===== config.mk =====
export PLATFORM = ihp-sg13g2
export DESIGN_NAME = reg_scoreboard
export DESIGN_NICKNAME = d
export VERILOG_FILES = /design/src/rtl/reg_scoreboard.sv
export SDC_FILE = /design/constraint.sdc
export NUM_CORES = 1
export LEC_CHECK = 0
export BUFFER_PORTS_ARGS = -buffer_cell sg13g2_buf_4
export CORE_AREA = 30 30 166 169
export DETAILED_ROUTE_END_ITERATION = 10
export DIE_AREA = 0 0 196 199
export GPL_TIMING_DRIVEN = 0
export PLACE_DENSITY = 0.79
export SETUP_SLACK_MARGIN = 0.05
export SYNTH_ARGS = -nofsm -noshare
export SYNTH_HDL_FRONTEND = slang
export SYNTH_SLANG_ARGS = --single-unit

===== constraint.sdc =====
create_clock -name clk -period 3.1 [get_ports clk]
set_input_delay 0.31 -clock clk [delete_from_list [all_inputs] [get_ports clk]]
set_output_delay 0.31 -clock clk [all_outputs]
set_load 0.01 [all_outputs]

===== src/rtl/reg_scoreboard.sv =====
// Register-write scoreboard: tracks in-flight long-latency writes per tag and
// exposes pending destinations. Optional sticky protocol checker: SCOREBOARD_ERR_CHECK_EN.
module reg_scoreboard #(
    parameter int unsigned NUM_TAGS = 8,
    parameter int unsigned TAG_W    = $clog2(NUM_TAGS),
    parameter int unsigned CNT_W    = $clog2(NUM_TAGS) + 1
) (
    input  logic             clk,
    input  logic             rst,
    input  logic             issue_valid,
    output logic             issue_ready,
    input  logic [4:0]       issue_rd,
    input  logic             issue_reg_write,
    input  logic             issue_spec,
    output logic [TAG_W-1:0] issue_tag,
    input  logic             wb_valid,
    input  logic [TAG_W-1:0] wb_tag,
    input  logic             flush,
    input  logic             spec_resolve,
    input  logic [4:0]       query_rs1,
    input  logic [4:0]       query_rs2,
    output logic             rs1_busy,
    output logic             rs2_busy,
    output logic [31:0]      reg_write_bitmap,
    output logic [CNT_W-1:0] inflight_count,
    output logic             full,
    output logic             scoreboard_enable,
    output logic             sb_error
);

    typedef enum logic {SB_OFF, SB_ON} sb_state_t;

    sb_state_t state_q, state_d;

    logic [NUM_TAGS-1:0] valid_q;
    logic [NUM_TAGS-1:0] spec_q;
    logic [4:0]          rd_q [NUM_TAGS];
    logic [TAG_W-1:0]    free_tag;
    logic                handshake;
    logic                alloc;

    always_ff @(posedge clk) begin
        if (rst) state_q <= SB_OFF;
        else     state_q <= state_d;
    end

    always_comb begin
        state_d = state_q;
        case (state_q)
            SB_OFF:  state_d = SB_ON;
            SB_ON:   state_d = SB_ON;
            default: state_d = SB_OFF;
        endcase
    end

    always_comb begin
        scoreboard_enable = (state_q == SB_ON);
    end

    // Lowest free index wins: scan downwards so the last hit is the smallest.
    always_comb begin
        free_tag = '0;
        for (int unsigned i = NUM_TAGS; i > 0; i--) begin
            if (!valid_q[i-1]) free_tag = TAG_W'(i - 1);
        end
    end

    always_comb begin
        inflight_count   = '0;
        reg_write_bitmap = '0;
        for (int unsigned i = 0; i < NUM_TAGS; i++) begin
            inflight_count = inflight_count + CNT_W'(valid_q[i]);
            if (valid_q[i]) reg_write_bitmap[rd_q[i]] = 1'b1;
        end
    end

    always_comb begin
        full        = (inflight_count == CNT_W'(NUM_TAGS));
        issue_ready = scoreboard_enable & ~full & ~flush;
        handshake   = issue_valid & issue_ready;
        alloc       = handshake & issue_reg_write & (issue_rd != 5'd0);
        issue_tag   = free_tag;
        rs1_busy    = (query_rs1 != 5'd0) & reg_write_bitmap[query_rs1];
        rs2_busy    = (query_rs2 != 5'd0) & reg_write_bitmap[query_rs2];
    end

    // Order matters: flush beats spec_resolve; allocation targets a free slot so
    // it never collides with the writeback/flush clears of a live slot.
    always_ff @(posedge clk) begin
        if (rst) begin
            valid_q <= '0;
            spec_q  <= '0;
        end else begin
            for (int unsigned i = 0; i < NUM_TAGS; i++) begin
                if (wb_valid && wb_tag == TAG_W'(i) && valid_q[i]) begin
                    valid_q[i] <= 1'b0;
                    spec_q[i]  <= 1'b0;
                end
                if (flush) begin
                    if (spec_q[i]) begin
                        valid_q[i] <= 1'b0;
                        spec_q[i]  <= 1'b0;
                    end
                end else if (spec_resolve) begin
                    spec_q[i] <= 1'b0;
                end
                if (alloc && free_tag == TAG_W'(i)) begin
                    valid_q[i] <= 1'b1;
                    spec_q[i]  <= issue_spec;
                end
            end
        end
    end

    always_ff @(posedge clk) begin
        if (alloc) rd_q[free_tag] <= issue_rd;
    end

`ifdef SCOREBOARD_ERR_CHECK_EN
    logic [NUM_TAGS-1:0] flushed_q;
    logic                err_q;

    // A flushed slot may still see its late writeback; that is legal until reallocated.
    always_ff @(posedge clk) begin
        if (rst) begin
            flushed_q <= '0;
            err_q     <= 1'b0;
        end else begin
            for (int unsigned i = 0; i < NUM_TAGS; i++) begin
                if (alloc && free_tag == TAG_W'(i))
                    flushed_q[i] <= 1'b0;
                else if (flush && valid_q[i] && spec_q[i])
                    flushed_q[i] <= 1'b1;
            end
            if ((wb_valid && !valid_q[wb_tag] && !flushed_q[wb_tag]) ||
                (issue_valid && !scoreboard_enable))
                err_q <= 1'b1;
        end
    end

    always_comb begin
        sb_error = err_q;
    end
`else
    always_comb begin
        sb_error = 1'b0;
    end
`endif

endmodule


==> run summary <==
Vias per inst: 7.39
Synthesis-stage register bit count: 57
Tap cell count: 0
Util after Layout: 0.685
Global-route wire length before repair: 50700 um
CTS Hold Bufs: 0
Critical path origin: valid_q[3]
GPL Wtd Cong: 0.773
Grt ovf: 0
Fillers: 970
Internal Power: 0.00150 W
Sequential fraction of the synthesis area: 0.262
PortBufs: 55
Worst setup SP type: flop
Metal3 WL post-DR: 14100 um
Final wirelength: 34500 um
Setup Slack @ Placement: 0.809 ns
Post-synth top cells: nor2_1, a22oi_1, dfrbpq_1, nand2_1, nor3_1
Power Total: 0.00186 W
Hpwl dp: 28800 um
Crit Reg-Reg Endpoint: spec_q[7]
Multi-input logic area: 6780 um2
Sequential Power Share: 0.546
Design Area, Final: 12600 um2
Post-route setup slack: 0.385 ns
Setup TNS: 0 ns
RSZ-0062 raised after global routing: no
Wire per inst: 34.1 um
H-tree depth: 4
Initial Util: 0.580
Max-cap check violation count: 0
Most frequent cell after synthesis: nor2_1
Remaining DRCs: 0
CTS tree: built
Tot GR Track Use: 0.116
FMAX: 0.368 GHz
Worst r2r path cells: 12
Gate Count Post-Synth: 836
Clock-pin slew on the worst setup and hold paths: 0.03 ns
# rows: 36
Crit path DAT: 2.41 ns
Minimum clock period after layout: 2.72 ns
Clock latency on the worst-skew pair: 0.34 ns
Metal2 wire length: 14400 um
Die height: 199 um
Critical path class: reg -> out
Worst-Margin Slew: 0.554 ns
Max IR drop VDD: 2.57 mV
Sw frac: 0.197
Hold Crit Class: in -> reg
Failing checks: max-fanout violations
CP Data Required Time: 2.79 ns
Vias in the first global route: 7120
R2R setup slack: 1.07 ns
Gate power share: 0.115
Die ar.: 39000 um2
Diodes inserted: 0
Share of cells above drive strength 1: 0.133
Yosys warns: 1
Post-synth top flop: dfrbpq_1
Relative slew slack: 0.779
Syn-to-layout area delta: 18.2%
Largest net degree at the start of global routing: 17
Status: complete, but fails checks
DRT Pass-1 Iters: 5
Share of the synthesized area in the top cell type: 0.262
Max FO, Critical Path: 8
Register area: 2790 um2
Post-CTS Setup Bufs: 0
Metal4 Wirelength: 5660 um
Skew final: 0.00543 ns
Post-route clock period utilization: 0.876
Psw: 0.000368 W
Endpoints failing hold: 0
Die width: 196 um
Largest area contributor in the netlist: dfrbpq_1
Cell area after synthesis: 10700 um2
Io pins: 71
Synthesized area per cell: 12.8 um2
Drt initial violations: 831
Power share of the clock group: 0.339
Final setup fails: 0
Nets: 1035
Top cells by area, synth: dfrbpq_1, mux2_1, nor2_1
Antenna-violating nets left: 0
CTS sink count: 57
Final Max Tran Viols: 0
R2R Path Start: valid_q[3]
Post_cts resized: 0
Crit path to: rs2_busy
Initial antenna violation count: 0
Leak: 429 nW
Area of the core: 18400 um2
Post-synthesis cell type count: 36
CTS Root Cell: buf_4
Num CTS Buffers: 17
DP Area: 12200 um2
Power Density: 148 nW/um2
Worst setup EP type: output pin
Pins over their fanout limit: 1
Vias: 7495
Max Buffers Root-to-Sink: 2
[worst max-delay path: stages (launching register included)]
cell and delay [ns]:
dfrbpq_1 0.21, buf_4 0.10, buf_1 0.16, inv_1 0.10, buf_1 0.21, nor4_1 0.10
nor4_1 0.21, nand3_1 0.29, mux4_1 0.28, nand2_1 0.06, nand4_1 0.14, and4_1 0.12
buf_4 0.08
[logic make-up after synthesis]
family,share of synthesized area
xor+xnor,0.0109
other cells,0.00136
buf+inv,0.102
compound gates,0.144
flops,0.262
mux,0.103
simple gates,0.377
[sequential cells by signal, indices dropped and copies added (netlist names)]
register	count
valid_q	8
scoreboard_enable	1
spec_q	8
rd_q	40
[placed cells by master (no fill, tap or decap), types with 2 or more instances in the layout]
master / count
and2_1: 15
nand3_1: 37
buf_8: 20
nand2b_1: 24
xnor2_1: 7
nor2_2: 2
or2_1: 15
buf_4: 70
buf_1: 74
inv_1: 45
a221oi_1: 9
nand2b_2: 3
nand2_1: 57
o21ai_1: 24
tiehi: 57
dfrbpq_1: 57
nand3b_1: 20
and4_1: 7
nor2b_1: 20
buf_2: 35
a21o_1: 5
mux4_1: 6
nand4_1: 34
and3_1: 13
a21oi_1: 37
nor2_1: 114
mux2_1: 48
a22oi_1: 73
nor4_1: 26
nor3_1: 53
nand2_2: 2
[worst min path at each step]
stage	from	depth (start not counted)	slack, ns	end
finish	issue_spec	3	0.17	spec_q[3]
global route	issue_spec	3	0.15	spec_q[3]
CTS	issue_spec	3	0.15	spec_q[3]
detailed placement	spec_q[3]	2	0.29	spec_q[3]
global placement	spec_q[3]	2	0.28	spec_q[3]
floorplan	spec_q[5]	2	0.27	spec_q[5]
[area by class of cell]
type / instances / share of cell area
Buffer: 85 / 0.0701
Clock buffer: 17 / 0.0310
Clock inverter: 7 / 0.00302
Inverter: 38 / 0.0164
Multi-Input combinational cell: 654 / 0.537
Sequential cell: 57 / 0.221
Tie cell: 58 / 0.0333
Timing Repair Buffer: 98 / 0.0880
[per-stage QoR]
stage               hold slack, ns  cells
floorplan                    0.269    892
global placement             0.282    947
detailed placement           0.288    990
CTS                          0.155   1014
global route                 0.151   1014
finish                       0.169   1014
[power by group through the flow]
| stage | registers [W] | logic, W | clock network [W] |
|---|---|---|---|
| 2_1_floorplan | 0.00103 | 0.000139 | 0 |
| 3_3_place_gp | 0.00103 | 0.000189 | 0 |
| 3_5_place_dp | 0.00103 | 0.000207 | 0 |
| 4_1_cts | 0.00102 | 0.000208 | 0.000641 |
| 5_1_grt | 0.00102 | 0.000230 | 0.000677 |
| 6_report | 0.00102 | 0.000214 | 0.000633 |
[layer usage]
layer | global-route usage | up-vias | share of wire
Metal1 | - | 3335 | -
Metal2 | 0.275 | 3383 | 0.42
Metal3 | 0.167 | 725 | 0.41
Metal4 | 0.0361 | 52 | 0.16
Metal5 | 0.00204 | - | 0.011
No activity file was read; power rests on OpenSTA's default activity.
